==> src/rtl/riscv_types.sv <==
// Shared execute-stage types: ALU opcodes, divider state, and the writeback bundle.
package riscv_types;

    localparam int XLEN = 32;

    typedef enum logic [4:0] {
        ALU_ADD,
        ALU_SUB,
        ALU_AND,
        ALU_OR,
        ALU_XOR,
        ALU_SLL,
        ALU_SRL,
        ALU_SRA,
        ALU_SLT,
        ALU_SLTU,
        ALU_MUL,
        DIV,
        DIVU,
        REM,
        REMU
    } alu_t;

    typedef enum logic [1:0] {
        IDLE,
        CALC,
        DONE
    } div_state_t;

    typedef struct packed {
        logic [31:0] pc;
        logic [4:0]  rd;
        logic        rd_we;
    } exe_p_mux_bus_type;

    localparam int          DIV_ITER       = 32;
    localparam logic [31:0] DIV_BY_ZERO_Q  = 32'hFFFF_FFFF;
    localparam logic [31:0] SIGNED_MIN     = 32'h8000_0000;
    localparam logic [31:0] NON_DIV_RESULT = 32'hDEAD_BEEF;

    function automatic logic is_div_op(input alu_t op);
        return (op == DIV) || (op == DIVU) || (op == REM) || (op == REMU);
    endfunction

    function automatic logic is_signed_op(input alu_t op);
        return (op == DIV) || (op == REM);
    endfunction

    function automatic logic is_rem_op(input alu_t op);
        return (op == REM) || (op == REMU);
    endfunction

endpackage

==> src/rtl/int_div_step.sv <==
// One restoring-division iteration: shift in the next dividend bit, trial-subtract D.
module int_div_step
    import riscv_types::*;
(
    input  logic [32:0] r,
    input  logic        dividend_bit,
    input  logic [31:0] d,
    output logic [32:0] r_next,
    output logic        q_bit
);

    logic [33:0] r_shift;
    logic [33:0] d_ext;
    logic [33:0] diff;

    // R never exceeds D after a step, so the top bit of r_shift is always zero.
    assign r_shift = {r, dividend_bit};
    assign d_ext   = {2'b00, d};
    assign diff    = r_shift - d_ext;
    assign q_bit   = (r_shift >= d_ext);
    assign r_next  = q_bit ? diff[32:0] : r_shift[32:0];

endmodule

==> src/rtl/int_div.sv <==
// Multi-cycle RV32M divider (DIV/DIVU/REM/REMU), radix-2 restoring, one bit per enabled clock.
//   state | meaning
//   IDLE  | waiting for p_start; special cases resolve straight to DONE
//   CALC  | one quotient bit per enabled edge, DIV_ITER iterations
//   DONE  | p_last high, result valid; back to IDLE on next enabled edge
module int_div
    import riscv_types::*;
#(
    parameter int XLEN_P = XLEN
) (
    input  logic              clk,
    input  logic              reset_n,
    input  logic              en,
    input  logic              p_start,
    input  exe_p_mux_bus_type i_pipelined_signals,
    input  logic [31:0]       rs1,
    input  logic [31:0]       rs2,
    input  alu_t              alu_op,
    output exe_p_mux_bus_type o_pipelined_signals,
    output logic [4:0]        uu_rd,
    output logic              busy,
    output logic              p_last,
    output logic [31:0]       result
);

    localparam logic [5:0] LAST_CNT = 6'(DIV_ITER - 1);

    div_state_t        state_q, state_d;
    logic [5:0]        cnt_q;
    logic [32:0]       r_q;
    logic [31:0]       q_q;
    logic [31:0]       d_q;
    logic              neg_q_q;
    logic              neg_r_q;
    alu_t              op_q;
    exe_p_mux_bus_type bundle_q;
    logic [4:0]        rd_q;
    logic [31:0]       result_q;
    logic              p_last_q;

    logic              accept;
    logic              op_div;
    logic              op_signed;
    logic              by_zero;
    logic              overflow;
    logic              fast;
    logic [31:0]       fast_result;
    logic [31:0]       mag_a;
    logic [31:0]       mag_b;
    logic              last_iter;

    logic [32:0]       step_r;
    logic              step_q;
    logic [31:0]       q_fin;
    logic [31:0]       r_fin;
    logic [31:0]       final_result;

    int_div_step u_step (
        .r            (r_q),
        .dividend_bit (q_q[31]),
        .d            (d_q),
        .r_next       (step_r),
        .q_bit        (step_q)
    );

    assign op_div    = is_div_op(alu_op);
    assign op_signed = is_signed_op(alu_op);
    assign by_zero   = (rs2 == 32'd0);
    assign overflow  = op_signed && (rs1 == SIGNED_MIN) && (rs2 == 32'hFFFF_FFFF);
    assign fast      = !op_div || by_zero || overflow;
    assign accept    = en && p_start && (state_q == IDLE);
    assign last_iter = (cnt_q == LAST_CNT);

    // Two's-complement magnitude; SIGNED_MIN maps to itself, which is its correct unsigned magnitude.
    assign mag_a = (op_signed && rs1[31]) ? (32'd0 - rs1) : rs1;
    assign mag_b = (op_signed && rs2[31]) ? (32'd0 - rs2) : rs2;

    always_comb begin
        fast_result = NON_DIV_RESULT;
        if (op_div) begin
            if (by_zero) begin
                fast_result = is_rem_op(alu_op) ? rs1 : DIV_BY_ZERO_Q;
            end else if (overflow) begin
                fast_result = is_rem_op(alu_op) ? 32'd0 : SIGNED_MIN;
            end
        end
    end

    assign q_fin = {q_q[30:0], step_q};
    assign r_fin = step_r[31:0];

    always_comb begin
        final_result = neg_q_q ? (32'd0 - q_fin) : q_fin;
        if (is_rem_op(op_q)) begin
            final_result = neg_r_q ? (32'd0 - r_fin) : r_fin;
        end
    end

    always_comb begin
        state_d = state_q;
        case (state_q)
            IDLE:    if (accept) state_d = fast ? DONE : CALC;
            CALC:    if (en && last_iter) state_d = DONE;
            DONE:    if (en) state_d = IDLE;
            default: state_d = IDLE;
        endcase
    end

    always_ff @(posedge clk or negedge reset_n) begin
        if (!reset_n) begin
            state_q <= IDLE;
        end else begin
            state_q <= state_d;
        end
    end

    always_ff @(posedge clk or negedge reset_n) begin
        if (!reset_n) begin
            cnt_q    <= '0;
            r_q      <= '0;
            q_q      <= '0;
            d_q      <= '0;
            neg_q_q  <= 1'b0;
            neg_r_q  <= 1'b0;
            op_q     <= alu_t'(0);
            bundle_q <= '0;
            rd_q     <= '0;
            result_q <= '0;
            p_last_q <= 1'b0;
        end else if (en) begin
            case (state_q)
                IDLE: begin
                    p_last_q <= 1'b0;
                    if (accept) begin
                        bundle_q <= i_pipelined_signals;
                        rd_q     <= i_pipelined_signals.rd;
                        op_q     <= alu_op;
                        neg_q_q  <= op_signed && (rs1[31] ^ rs2[31]);
                        neg_r_q  <= op_signed && rs1[31];
                        q_q      <= mag_a;
                        d_q      <= mag_b;
                        r_q      <= '0;
                        cnt_q    <= '0;
                        if (fast) begin
                            result_q <= fast_result;
                            p_last_q <= 1'b1;
                        end
                    end
                end
                CALC: begin
                    r_q   <= step_r;
                    q_q   <= q_fin;
                    cnt_q <= cnt_q + 6'd1;
                    if (last_iter) begin
                        result_q <= final_result;
                        p_last_q <= 1'b1;
                    end
                end
                default: p_last_q <= 1'b0;
            endcase
        end
    end

    assign busy                = (state_q == CALC) || (state_q == DONE);
    assign p_last              = p_last_q;
    assign result              = result_q;
    assign uu_rd               = rd_q;
    assign o_pipelined_signals = bundle_q;

endmodule

==> config.mk <==
export PLATFORM = asap7
export DESIGN_NAME = int_div
export DESIGN_NICKNAME = d
export VERILOG_FILES = /design/src/rtl/riscv_types.sv /design/src/rtl/int_div_step.sv /design/src/rtl/int_div.sv
export SDC_FILE = /design/constraint.sdc
export NUM_CORES = 1
export LEC_CHECK = 0
export BUFFER_PORTS_ARGS = -buffer_cell BUFx2_ASAP7_75t_R
export CAP_MARGIN = 15
export CORE_UTILIZATION = 62
export CORNER = BC
export CTS_CLUSTER_SIZE = 8
export DETAILED_ROUTE_END_ITERATION = 8
export PLACE_DENSITY_LB_ADDON = 0.2
export SLEW_MARGIN = 20
export SYNTH_ARGS = -nofsm -noshare
export SYNTH_HDL_FRONTEND = slang
export SYNTH_SLANG_ARGS = --single-unit
==> constraint.sdc <==
# times in ps, capacitances in fF
create_clock -name clk -period 1210 [get_ports clk]
set_input_delay 0 -clock clk [delete_from_list [all_inputs] [get_ports clk]]
set_output_delay 0 -clock clk [all_outputs]
set_load 1 [all_outputs]
Word level (Yosys, flattened, before mapping):

Index checks and enable logic that the tools add are counted.
W data, S select, Z words.

* $add $sub $neg: 6
* order comparisons: 1
* eq/ne operators: 16
* muxes and demuxes: 30
* bitwise operators: 1
* reductions and logical operators: 26

Operators with widths (number)
* $mux W32: 14
* $pmux W32 S2: 2
* $sub A1 B32 Y32 const A: 4
* $mux W33: 2
* $pmux W33 S2: 1
* $eq A32 B32 Y1 const B: 2
* $ge A34 B32 Y1: 1
* $sub A33 B32 Y33: 1
* $logic_not A32 Y1: 1
* $eq A5 B4 Y1 const B: 6
* $pmux W6 S2: 1
* $ne A2 B2 Y1 const B: 5
* $logic_or A1 B1 Y1: 9
* $reduce_and A3 Y1: 3
* $logic_and A1 B1 Y1: 8
* $mux W2: 4
* $add A6 B1 Y6 const B: 1
* $eq A6 B5 Y1 const B: 1
* $mux W6: 1
* $pmux W2 S3: 1
* $reduce_and A5 Y1: 1
* $mux W1: 3
* $eq A2 B1 Y1 const B: 1
* $eq A2 B2 Y1 const B: 1
* 6 further kinds: 6

* bits in registers: 183
* output and inout port bits: 77

Depth between registers and ports, before layout:

Gate-level depths: netlist of the first run.

* depth in word-level cells: 10
* gate-level depth with buffers: 18
* depth with buffers taken out: 16

Cells and area by module:

From an unflattened synthesis of the first run, not the netlist that was laid out.

* cells, all modules: 1806
* area total of the unflattened synthesis: 233.980 um2

By module, submodules not included
* int_div: instances 1, cells an instance 1354, area each 183.183 um2, sequential area each 69.372 um2
* int_div_step: instances 1, cells an instance 452, area each 50.797 um2, sequential area each 0.000 um2

Worst setup path after synthesis of the first run:

No wires, ideal clock.

* path type: register -> register
* from: register q_q[31]
* to: register result_q[28], in the netlist result[28]
* library setup time: 14.6 ps
* arrival time: 409.3 ps
* slack: 786.1 ps
* cell stages (with the launch flop): 18
* path buffers: 1
* cells stage by stage: DFFASRHQNx1 > INVx1 > NOR2x1 > FAx1 > AND3x1 > AND2x2 > OAI21x1 > AOI21x1 > OA21x2 > BUFx3 > OA211x2 > XNOR2x2 > NOR2x2 > AND4x2 > AND5x2 > OA211x2 > OA31x2 > OA22x2

* cells in the longest elaborated chain, start to end: 7
* elaborated cells on any way between the ends: 10
* those cells by class: add/sub: 3; order compare: 1; mux: 6

RTL lines
* start: declaration: RTL line int_div.sv:31 `logic [31:0] q_q;`
* start signal: assignment: RTL line int_div.sv:140 `q_q <= mag_a;`
* start signal: assignment: RTL line int_div.sv:152 `q_q <= q_fin;`
* $sub A33 B32 Y33 / $ge A34 B32 Y1 (equally long branches): RTL line int_div_step.sv:19, int_div_step.sv:20
* $mux W33: RTL line int_div_step.sv:21 `assign r_next = q_bit ? diff[32:0] : r_shift[32:0];`
* $sub A1 B32 Y32: RTL line int_div.sv:95 `final_result = neg_r_q ? (32'd0 - r_fin) : r_fin;`
* $mux W32: RTL line int_div.sv:95
* $mux W32 *: RTL line int_div.sv:94 `if (is_rem_op(op_q)) begin`
* $mux W32 *: RTL line int_div.sv:154 `if (last_iter) begin`
* $pmux W32 S2 *: RTL line int_div.sv:131 `case (state_q)`
* end signal: assignment: RTL line int_div.sv:145 `result_q <= fast_result;`
* end signal: assignment: RTL line int_div.sv:155 `result_q <= final_result;`
* end: declaration: RTL line int_div.sv:38 `logic [31:0] result_q;`

Mark *: on every way between the ends. The rest lies on a longest branch, timed or not. The select of a mux whose other input is x is not followed.
A chain may end at the register's enable or synchronous reset.

Worst setup path after layout of the first run:

Ends and elaborated chain as after synthesis.

==> results of run 1 <==
-- synthesized netlist by cell type (7+ instances only) --
cell,count,area [µm²]
OAI21x1,36,4.20
AO21x1,228,19.9
OAI22x1,20,2.92
OA211x2,83,9.68
AOI21x1,25,2.92
AO22x1,12,1.57
AND5x1,14,1.63
BUFx3,10,0.875
OR4x1,19,1.94
OA31x2,11,2.41
OR3x1,75,6.56
NOR2x1,28,2.45
AND3x1,109,9.54
XNOR2x2,126,20.2
OR2x2,23,2.01
AND4x1,30,3.06
XOR2x2,49,7.86
MAJx2,10,1.31
NAND2x1,109,9.54
AND2x2,87,7.61
DFFASRHQNx1,183,69.4
BUFx2,97,7.07
OA21x2,117,11.9
AOI22x1,8,1.17
AO32x1,25,2.92
INVx1,180,7.87
OR5x1,7,0.816
-- flip-flops by register name, indices dropped and copies added, names as in the netlist --
register and flops:
neg_q_q 1, p_last 1, uu_rd 5, o_pipelined_signals 33, neg_r_q 1, q_q 32, result 32, r_q 33
op_q 5, state_q 2, cnt_q 6, d_q 32
-- cell type report --
type                    count  area (µm²)  share of cell area
inverters                 180        7.87              0.0282
clock buffers              25        4.58              0.0164
repair buffers            591        43.7               0.157
tie cells                 183        8.00              0.0287
clock inverters             2       0.175            0.000628
flip-flops and latches    183        69.4               0.249
well taps                 140        4.08              0.0146
multi-input cells        1291         141               0.506
-- worst min-delay path by stage --
| stage | from | end |
|---|---|---|
| floorplan | reset_n | cnt_q[0]$_DFFE_PN0P_ |
| CTS | i_pipelined_signals[28] | o_pipelined_signals[28]$_DFFE_PN0P_ |
| global placement | alu_op[2] | op_q[2]$_DFFE_PN0P_ |
| finish | reset_n | o_pipelined_signals[33]$_DFFE_PN0P_ |
| global route | rs1[14] | q_q[14]$_DFFE_PN0P_ |
| detailed placement | alu_op[2] | op_q[2]$_DFFE_PN0P_ |
-- stage by stage --
| stage | setup slack [ps] | hold WS (ps) | instances | power (mW) |
|---|---|---|---|---|
| 2_1_floorplan | 786 | -16.9 | 1947 | 1.20 |
| 3_3_place_gp | 711 | 18.3 | 2171 | 1.32 |
| 3_5_place_dp | 704 | 19.2 | 2173 | 1.34 |
| 4_1_cts | 699 | 0.0609 | 2595 | 1.59 |
| 5_1_grt | 674 | 1.30 | 2595 | 1.66 |
| 6_report | 689 | 2.34 | 2595 | 1.62 |
-- worst max-delay path, delay by kind of cell, from the launching register on --
| kind | cells | cell delay [ps] |
|---|---|---|
| compound gates | 7 | 165 |
| fa+ha+maj | 1 | 24 |
| flops | 1 | 52 |
| simple gates | 7 | 232 |
| buf+inv | 1 | 22 |
-- per-layer routing --
| metal | routed length [µm] | vias to the layer above |
|---|---|---|
| M1 | - | 7362 |
| M2 | 1980 | 11300 |
| M3 | 3350 | 2137 |
| M4 | 1020 | 175 |
| M5 | 175 | 0 |
| M6 | 0 | 0 |
| M7 | 0 | - |
-- cell usage in the layout (no fill, tap or decap), types with 23 or more instances in the layout --
master,netlist,layout
AND2x2,87,87
AND3x1,109,109
AND4x1,30,30
AO21x1,228,228
AO32x1,25,25
AOI21x1,25,25
BUFx2,97,583
DFFASRHQNx1,183,183
INVx1,180,180
NAND2x1,109,108
NOR2x1,28,28
OA211x2,83,83
OA21x2,117,117
OAI21x1,36,36
OR2x2,23,23
OR3x1,75,75
TIEHIx1,1,183
XNOR2x2,126,126
XOR2x2,49,49
-- kinds of logic (layout without fill, tap and decap cells) --
kind of cell             Yosys count  count (layout)
AND/OR/NAND/NOR                  515             515
AO/OA/AOI/OAI                    589             589
adder cells (fa/ha/maj)           11              11
XOR/XNOR                         176             176
buffers and inverters            290             798
flip-flops                       183             183
other                              1             183
-- power groups by stage --
stage                     clock network, mW  registers (mW)  logic (mW)
after global placement                    0           0.443       0.879
after floorplan                           0           0.417       0.782
after CTS                             0.186           0.441       0.963
final                                 0.187           0.445       0.988
after detailed placement                  0           0.446       0.890
after global routing                  0.192           0.450        1.02
==> results.json, run 1 <==
{
  "clock_slew_at_reported_path_ffs_ps": 14,
  "clock_sinks": 183,
  "timing.setup.critical_path_class": "flip-flop to flip-flop",
  "io_pins": 188,
  "drt-vias-per-instance": 8.07,
  "finalHoldViolCount": 0,
  "slew_headroom": 0.0879,
  "die_width_um": 21.1,
  "sequential_to_total_area_share_from_yosys_stat": 0.306,
  "power.net_switching_uw": 666,
  "cp-startpoint": "q_q[31]$_DFFE_PN0P_",
  "synth_warnings": 1,
  "hold_path.class": "input pin to async pin",
  "post_synth_num_cell_types": 48,
  "finish.net_count": 2559,
  "pwr_density_cell_nw_per_um2": 5820,
  "worst_r2r_path_depth": 16,
  "grt_pass1_vias": 18900,
  "worst-slew-pin-transition_ps": 292,
  "gpl.final_weighted_congestion": 0.617,
  "synthCells": 1765,
  "synthAdderAreaFrac": 0.00669,
  "detailed_place.area_um2": 245,
  "timing.critical_path.from_type": "flip-flop",
  "vdd.ir_drop.worst_mv": 2.07,
  "largest_net_degree_at_the_start_of_global_routing": 93,
  "route.vias.total": 20900,
  "critical_path.endpoint": "result[28]$_DFFE_PN0P_",
  "combinationalPowerShare": 0.610,
  "clock.fmax_mhz": 1920,
  "clk_path_buf_depth": 2,
  "floorplan.die.height_um": 21.1,
  "cap_viol_max_count": 0,
  "grt_use_m2": 0.387,
  "finalInstanceArea_um2": 279,
  "globalRoute.totalOverflow": 0,
  "cts_htree_levels": 4,
  "seqPwrFrac": 0.275,
  "xor_xnor_cell_area_share_of_the_yosys_netlist": 0.125,
  "crit_path_end_kind": "flip-flop",
  "clock_latency_at_the_later_pin_of_the_worst_skew_pair_ps": 66,
  "leakage_nw": 171,
  "cts.hold.buffers_added": 395,
  "totalWireLength_mm": 6.53,
  "fin_skew_ps": 6.27,
  "timing.critical_path.arrival_ps": 572,
  "r2r_slack_ps": 689,
  "cp.required_ps": 1261,
  "share_of_the_synthesized_area_in_compound_gates_ao_oa_aoi_oai": 0.281,
  "rows": 70,
  "cts_inserted_buffers": 17,
  "period_minus_slack_ps": 521,
  "synth_area_per_inst_um2": 0.128,
  "drt-initial-drc-count": 686,
  "rsz0062_at_grt": "no",
  "combinational_family_with_the_most_area_after_synthesis": "compound AO/OA/AOI/OAI gates",
  "timing.critical_path.cells": "INVx1 -> NOR2x1 -> FAx1 -> AND3x1 -> AND2x2 -> OAI21x1 -> AOI21x1 -> OAI21x1 -> NAND2x1 -> OA21x2 -> AND5x2 -> AND2x2 -> AND5x2 -> OA211x2 -> OA31x2 -> OA22x2",
  "totalNegativeSetupSlack_ps": 0,
  "antenna-diode-count": 0,
  "number_of_detailed_route_iterations_in_the_first_pass": 4,
  "numPortBuffers": 187,
  "flow.area_growth_from_synthesis_pct": 23.1,
  "layout.core_utilization": 0.774,
  "yosys_register_bits": 183,
  "path_max_fanout": 21,
  "floorplan.initialDensity": 0.629,
  "use_m4": 0.0459,
  "relative_contribution_of_the_clock_network_to_total_power": 0.116,
  "drive_gt1_frac": 0.468,
  "top_usage_layer": "M2",
  "timing.final.crit_share": 0.431,
  "grt_util_m3": 0.370,
  "tritoncts": "built",
  "simple_gate_share_of_the_synthesized_area": 0.210,
  "synth-main-ff-cell": "DFFASRHQNx1",
  "number_of_nets_still_failing_antenna_checks_after_routing": 0,
  "route.detailed.wl_per_inst_um": 2.52,
  "synth_async_sr_flop_share": 1.00,
  "remaining_drc_errors": 0,
  "run_status": "completed",
  "grt_util_all_layers": 0.173,
  "slowest_stage": "NAND2x1",
  "switching_share": 0.411,
  "post-dp-hpwl_mm": 4.23,
  "timing.critical_path.slowest_cell_delay_ps": 72,
  "setup_viol": 0,
  "layout_filler_cell_count": 1612,
  "postCtsSetupBuffers": 0,
  "die_area_um2": 446,
  "r2r-end": "result[28]$_DFFE_PN0P_",
  "global_route_wire_length_before_repair_mm": 10.0,
  "cts.root.buffer_cell": "BUFx4",
  "internal_power_uw": 955,
  "worstReg2RegStart": "q_q[31]$_DFFE_PN0P_",
  "timing.final.max_slew_violations": 0,
  "coreArea_um2": 360,
  "area_of_the_mapped_netlist_um2": 226
}
(Power assumes the default switching activity.)
==> run 2: changes to the inputs <==
CORE_UTILIZATION = 55   (was 62)
clock period = 430 ps   (was 1210 ps; I/O delays follow)
==> run 2 against run 1 <==
Sequential power rose to 2.7 times the previous value. Clock power rose to 3.0 times the previous value. Register-to-register slack got worse by 680 ps. Worst setup slack got worse by 680 ps. Via count rose by 1.9%. Core utilization fell by 5.9 points. Non-clock buffer count rose by 105. Routed wire length rose by 3.6%. Sequential share of layout area fell by 0.91 points. Fmax rose by 23%. Critical endpoint is now result[14]$_DFFE_PN0P_. Largest cell class unchanged. Largest power group unchanged.
==> results.json, run 2 (same netlist as run 1, synthesis figures left out) <==
{
  "route.vias.total": 21300,
  "cts_inserted_buffers": 17,
  "clock_latency_at_the_later_pin_of_the_worst_skew_pair_ps": 70,
  "die_width_um": 22.3,
  "cap_viol_max_count": 0,
  "fin_skew_ps": 6.30,
  "finish.net_count": 2667,
  "timing.final.max_slew_violations": 0,
  "pwr_density_cell_nw_per_um2": 16400,
  "clock.fmax_mhz": 2350,
  "drt-initial-drc-count": 463,
  "switching_share": 0.412,
  "place.detailed.instances": 2229,
  "clk_path_buf_depth": 2,
  "crit_path_end_kind": "flip-flop",
  "combinationalPowerShare": 0.626,
  "grt_util_all_layers": 0.159,
  "internal_power_mw": 2.79,
  "layout_filler_cell_count": 1977,
  "number_of_detailed_route_iterations_in_the_first_pass": 4,
  "leakage_nw": 181,
  "timing.critical_path.arrival_ps": 477,
  "slew_headroom": 0.242,
  "drt-vias-per-instance": 7.85,
  "floorplan.die.height_um": 22.3,
  "clock_slew_at_reported_path_ffs_ps": 16,
  "finalHoldViolCount": 0,
  "globalRoute.totalOverflow": 0,
  "hold_path.class": "input pin to flip-flop",
  "die_area_um2": 497,
  "drive_gt1_frac": 0.493,
  "io_pins": 188,
  "seqPwrFrac": 0.256,
  "commonest_cells_after_routing_fill_and_taps_aside": "BUFx2, AO21x1, DFFASRHQNx1, TIEHIx1, INVx1",
  "totalNegativeSetupSlack_ps": 0,
  "detailed_place.area_um2": 249,
  "floorplan.initialDensity": 0.560,
  "tritoncts": "built",
  "route.detailed.wl_per_inst_um": 2.49,
  "number_of_nets_still_failing_antenna_checks_after_routing": 0,
  "post-dp-hpwl_mm": 4.44,
  "totalWireLength_mm": 6.77,
  "grt_pass1_vias": 19100,
  "layout.core_utilization": 0.715,
  "vdd.ir_drop.worst_mv": 6.44,
  "clock_sinks": 183,
  "period_minus_slack_ps": 425,
  "multi_input_combinational_cell_area_um2": 142,
  "numPortBuffers": 187,
  "cts_htree_levels": 4,
  "area_of_all_sequential_standard_cells_um2": 69.4,
  "layout.cells.most_common": "BUFx2",
  "rows": 74,
  "gpl.final_weighted_congestion": 0.610,
  "largest_net_degree_at_the_start_of_global_routing": 95,
  "flow.area_growth_from_synthesis_pct": 27.7,
  "timing.critical_path.from_type": "flip-flop",
  "path_max_fanout": 17,
  "power.net_switching_mw": 1.96,
  "run_status": "completed",
  "rsz0062_at_grt": "no",
  "antenna-diode-count": 0,
  "finish.cell_count_without_fillers": 2716,
  "finalInstanceArea_um2": 289,
  "cts.root.buffer_cell": "BUFx4",
  "cp.required_ps": 482,
  "setup_viol": 0,
  "timing.setup.critical_path_class": "flip-flop to flip-flop",
  "worst-slew-pin-transition_ps": 242,
  "remaining_drc_errors": 0,
  "timing.final.crit_share": 0.988,
  "coreArea_um2": 405,
  "global_route_wire_length_before_repair_mm": 10.1,
  "relative_contribution_of_the_clock_network_to_total_power": 0.118
}
[run 2: path summary, 6_finish.rpt]
path / start / endpoint / slack (ps) / depth (start not counted)
setup / recovery: r_q[29]$_DFFE_PN0P_ / result[14]$_DFFE_PN0P_ / 5 / 16
hold / removal: rs1[20] / result[20]$_DFFE_PN0P_ / 3 / 6
setup reg to reg: r_q[29]$_DFFE_PN0P_ / result[14]$_DFFE_PN0P_ / 5 / 16
hold reg to reg: result[30]$_DFFE_PN0P_ / result[30]$_DFFE_PN0P_ / 39 / 1
max in group asynchronous: reset_n / r_q[21]$_DFFE_PN0P_ / 333 / 8
min in group asynchronous: reset_n / d_q[2]$_DFFE_PN0P_ / 7 / 7
[run 2: stage by stage]
step	hold WS (ps)	total power [mW]	worst slack [ps]
finish	2.69	4.75	5.09
global route	0.773	4.87	1.24
CTS	0.0762	4.60	0.809
detailed placement	13.4	3.82	6.23
global placement	14.9	3.80	11.0
floorplan	-16.9	3.37	6.09
[run 2: critical path, cell delays in order, from the launching register on]
cell	delay [ps]
DFFASRHQNx1	48
INVx1	13
NAND2x1	16
AND3x1	25
AND5x1	41
AND3x1	30
OAI21x1	16
BUFx6f	21
AO221x1	32
NAND2x1	23
AND5x2	34
BUFx3	16
AO21x1	14
XOR2x2	25
OA211x2	20
OR3x1	13
OA21x2	15
[run 2: cell type report]
type                    instances  share of cell area
repair buffers                696               0.182
clock inverters                11             0.00499
inverters                     180              0.0272
clock buffers                  21              0.0143
well taps                     148              0.0149
tie cells                     183              0.0277
flip-flops and latches        183               0.240
multi-input cells            1294               0.490
[run 2: routing by layer]
metal	vias to the layer above	GRT usage	routed length (µm)
M7	-	0	0
M1	7592	-	-
M6	0	0	0
M4	197	0.0398	944
M5	0	0.0384	184
M2	11600	0.351	2130
M3	1903	0.343	3510
[run 2: repair_timing]
item                       in CTS  in global routing
hold buffers                  425                  3
hold endpoints to repair      217                 26
gates resized for setup         0                  8
setup buffers                   0                 22
setup endpoints to repair       0                 14
[run 2: power by group through the flow]
stage / clock [mW] / combinational (mW) / sequential, mW
4_1_cts: 0.558 / 2.83 / 1.21
3_3_place_gp: 0 / 2.58 / 1.22
3_5_place_dp: 0 / 2.60 / 1.22
6_report: 0.559 / 2.98 / 1.21
2_1_floorplan: 0 / 2.20 / 1.17
5_1_grt: 0.579 / 3.06 / 1.23
==> run 3: changes to the inputs <==
--- a/config.mk
+++ b/config.mk
@@ -6,12 +6,13 @@
 export NUM_CORES = 1
 export LEC_CHECK = 0
+export ABC_AREA = 1
 export BUFFER_PORTS_ARGS = -buffer_cell BUFx2_ASAP7_75t_R
 export CAP_MARGIN = 15
-export CORE_UTILIZATION = 55
+export CORE_UTILIZATION = 56
 export CORNER = BC
 export CTS_CLUSTER_SIZE = 8
 export DETAILED_ROUTE_END_ITERATION = 8
 export PLACE_DENSITY_LB_ADDON = 0.2
-export SLEW_MARGIN = 20
+export SLEW_MARGIN = 15
 export SYNTH_ARGS = -nofsm -noshare
 export SYNTH_HDL_FRONTEND = slang
==> constraint.sdc (replaced) <==
# times in ps, capacitances in fF
create_clock -name clk -period 430 [get_ports clk]
set_input_delay 43 -clock clk [delete_from_list [all_inputs] [get_ports clk]]
set_output_delay 43 -clock clk [all_outputs]
set_load 1 [all_outputs]
==> run 3 against run 2 <==
Non-clock buffer count fell by 351. Clock skew up 4.2 ps. Routed wire length increased by 2.5%. Die area grew 15%. Critical path depth increased by 1. Final cell count increased by 6.9%. Synthesized cell count up 31%. Worst setup slack better by 1.3 ps. Largest cell class unchanged. Highest routed layer unchanged.
==> results.json, run 3 <==
{
  "run_status": "completed",
  "share_of_the_synthesized_area_in_compound_gates_ao_oa_aoi_oai": 0.268,
  "cp_num_buf_inv": 1,
  "clk_path_buf_depth": 2,
  "area_of_all_sequential_standard_cells_um2": 69.4,
  "route.detailed.wl_per_inst_um": 2.39,
  "worst-slew-pin-transition_ps": 214,
  "dr_wl_m3_mm": 3.41,
  "slew_headroom": 0.331,
  "rows": 81,
  "layout_filler_cell_count": 2556,
  "timing.critical_path.cells": "XOR2x2 -> NOR2x2 -> NAND2x2 -> NOR2x2 -> NAND2x2 -> NOR3x2 -> NOR2x2 -> BUFx6f -> NAND2x1 -> NOR2x1 -> AND3x2 -> AOI21x1 -> AOI21x1 -> XOR2x2 -> AND2x2 -> OAI21x1 -> AOI21x1",
  "area_of_the_mapped_netlist_um2": 270,
  "synth.most_common_cell": "INVx1",
  "timing.critical_path.from_type": "flip-flop",
  "fin_worst_hold_slack_ps": 3.54,
  "number_of_detailed_route_iterations_in_the_first_pass": 4,
  "coreArea_um2": 479,
  "synth_top_cells_by_count": "INVx1, NAND2x1, NOR2x1, AO21x1, OAI21x1",
  "hold_path.class": "input pin to flip-flop",
  "post-synth-top-area-cell": "DFFASRHQNx1",
  "combinational_family_with_the_most_area_after_synthesis": "simple AND/OR/NAND/NOR gates",
  "totalWireLength_mm": 6.94,
  "numPortBuffers": 187,
  "synthCells": 2306,
  "cts.root.buffer_cell": "BUFx8",
  "finish.net_count": 2840,
  "drt-initial-drc-count": 412,
  "grt_pass1_vias": 19700,
  "largest_net_degree_at_the_start_of_global_routing": 74,
  "fin_skew_ps": 10.5,
  "post-dp-hpwl_mm": 5.51,
  "sequential_to_total_area_share_from_yosys_stat": 0.257,
  "yosys-top-cells-area": "DFFASRHQNx1, NAND2x1, NOR2x1",
  "grt_util_all_layers": 0.146,
  "place.detailed.instances": 2801,
  "xor_xnor_cell_area_share_of_the_yosys_netlist": 0.0945,
  "floorplan.die.height_um": 24.0,
  "clock.fmax_mhz": 2360,
  "drt-vias-per-instance": 7.50,
  "wl_m4_um": 967,
  "post_synth_num_cell_types": 40,
  "timing.critical_path.arrival_ps": 470,
  "yosys_register_bits": 183,
  "clock_sinks": 183,
  "finalInstanceArea_um2": 310,
  "remaining_drc_errors": 0,
  "tritoncts": "built",
  "timing.critical_path.slowest_cell_delay_ps": 57,
  "finalHoldViolCount": 0,
  "globalRoute.totalOverflow": 0,
  "setup_viol": 0,
  "synth_top_area_frac": 0.257,
  "crit_path_end_kind": "flip-flop",
  "synth_area_per_inst_um2": 0.117,
  "clock_latency_at_the_later_pin_of_the_worst_skew_pair_ps": 68,
  "layout.cells.most_common": "INVx1",
  "r2r_slack_ps": 6,
  "die_width_um": 24.0,
  "simple_gate_share_of_the_synthesized_area": 0.291,
  "global_route_wire_length_before_repair_mm": 10.6,
  "finish.cell_count_without_fillers": 2903,
  "synth-main-ff-cell": "DFFASRHQNx1",
  "timing.final.crit_share": 0.985,
  "cap_viol_max_count": 0,
  "timing.final.max_slew_violations": 0,
  "number_of_nets_still_failing_antenna_checks_after_routing": 0,
  "multi_input_combinational_cell_area_um2": 177,
  "cts_htree_levels": 4,
  "timing.setup.critical_path_class": "flip-flop to flip-flop",
  "path_max_fanout": 24,
  "synth_warnings": 1,
  "cts_inserted_buffers": 17,
  "timing.critical_path.max_delay_family": "simple AND/OR/NAND/NOR gates",
  "io_pins": 188,
  "die_area_um2": 574,
  "flow.area_growth_from_synthesis_pct": 14.9,
  "period_minus_slack_ps": 424,
  "slowest_stage": "DFFASRHQNx1",
  "gpl.final_weighted_congestion": 0.623,
  "route.vias.total": 21800,
  "commonest_cells_after_routing_fill_and_taps_aside": "INVx1, NAND2x1, NOR2x1",
  "clock_slew_at_reported_path_ffs_ps": 12,
  "floorplan.initialDensity": 0.563,
  "synthAdderAreaFrac": 0.000756,
  "synth_async_sr_flop_share": 1.00,
  "drive_gt1_frac": 0.254,
  "cp.required_ps": 476,
  "route.layer.m2.wl_mm": 2.38,
  "detailed_place.area_um2": 295,
  "antenna-diode-count": 0
}
==> run 3: logic make-up (layout without fill, tap and decap cells) <==
kind of cell,count (synthesis),after routing
other,1,183
AO/OA/AOI/OAI,677,677
flip-flops,183,183
AND/OR/NAND/NOR,838,838
adder cells (fa/ha/maj),1,1
XOR/XNOR,159,159
buffers and inverters,447,700
==> run 3: through the flow <==
stage | util | setup TNS, ps | worst slack (ps)
5_1_grt | 0.647 | -1.66 | -0.912
3_5_place_dp | 0.615 | 0 | 10.3
6_report | 0.647 | 0 | 6.41
4_1_cts | 0.641 | 0 | 1.14
2_1_floorplan | - | 0 | 27.9
3_3_place_gp | 0.615 | 0 | 17.7
==> run 3: layer usage <==
| metal | vias up | global-route usage | part of all wire |
|---|---|---|---|
| M1 | 8133 | - | - |
| M2 | 11900 | 0.337 | 0.34 |
| M3 | 1615 | 0.293 | 0.49 |
| M4 | 158 | 0.0522 | 0.14 |
| M5 | 0 | 0.0311 | 0.025 |
| M6 | 0 | 0 | 0 |
| M7 | - | 0 | 0 |
==> run 3: path summary, 6_finish.rpt <==
| path | start | end | cells after the start |
|---|---|---|---|
| max reg2reg | r_q[15]$_DFFE_PN0P_ | result[21]$_DFFE_PN0P_ | 17 |
| min | rs1[31] | q_q[31]$_DFFE_PN0P_ | 3 |
| min reg2reg | cnt_q[4]$_DFFE_PN0P_ | cnt_q[4]$_DFFE_PN0P_ | 1 |
| max in group asynchronous | reset_n | o_pipelined_signals[20]$_DFFE_PN0P_ | 3 |
| min in group asynchronous | reset_n | q_q[26]$_DFFE_PN0P_ | 2 |
| max | r_q[15]$_DFFE_PN0P_ | result[21]$_DFFE_PN0P_ | 17 |
==> run 3: worst min-delay path: stages <==
cell	delay [ps]
BUFx2	15
AOI211x1	12
OAI22x1	7
==> run 3: area by class of cell <==
type / count / share of cell area
clock buffer: 17 / 0.0171
clock inverter: 15 / 0.0129
inverter: 323 / 0.0459
multi-input combinational: 1675 / 0.571
sequential: 183 / 0.224
tap: 162 / 0.0152
tie: 183 / 0.0258
timing repair buffer: 345 / 0.0879
==> run 3: repair_timing <==
| action | 4_1_cts | 5_1_grt |
|---|---|---|
| gates resized for setup | 0 | 9 |
| endpoints found under the hold margin | 42 | 1 |
| hold buffers | 42 | 1 |
| setup endpoints to repair | 0 | 21 |
| setup buffers | 0 | 27 |
Power of run 3 is not shown: default switching activity piles up to over one toggle a cycle in this logic, so the estimate is an artifact.
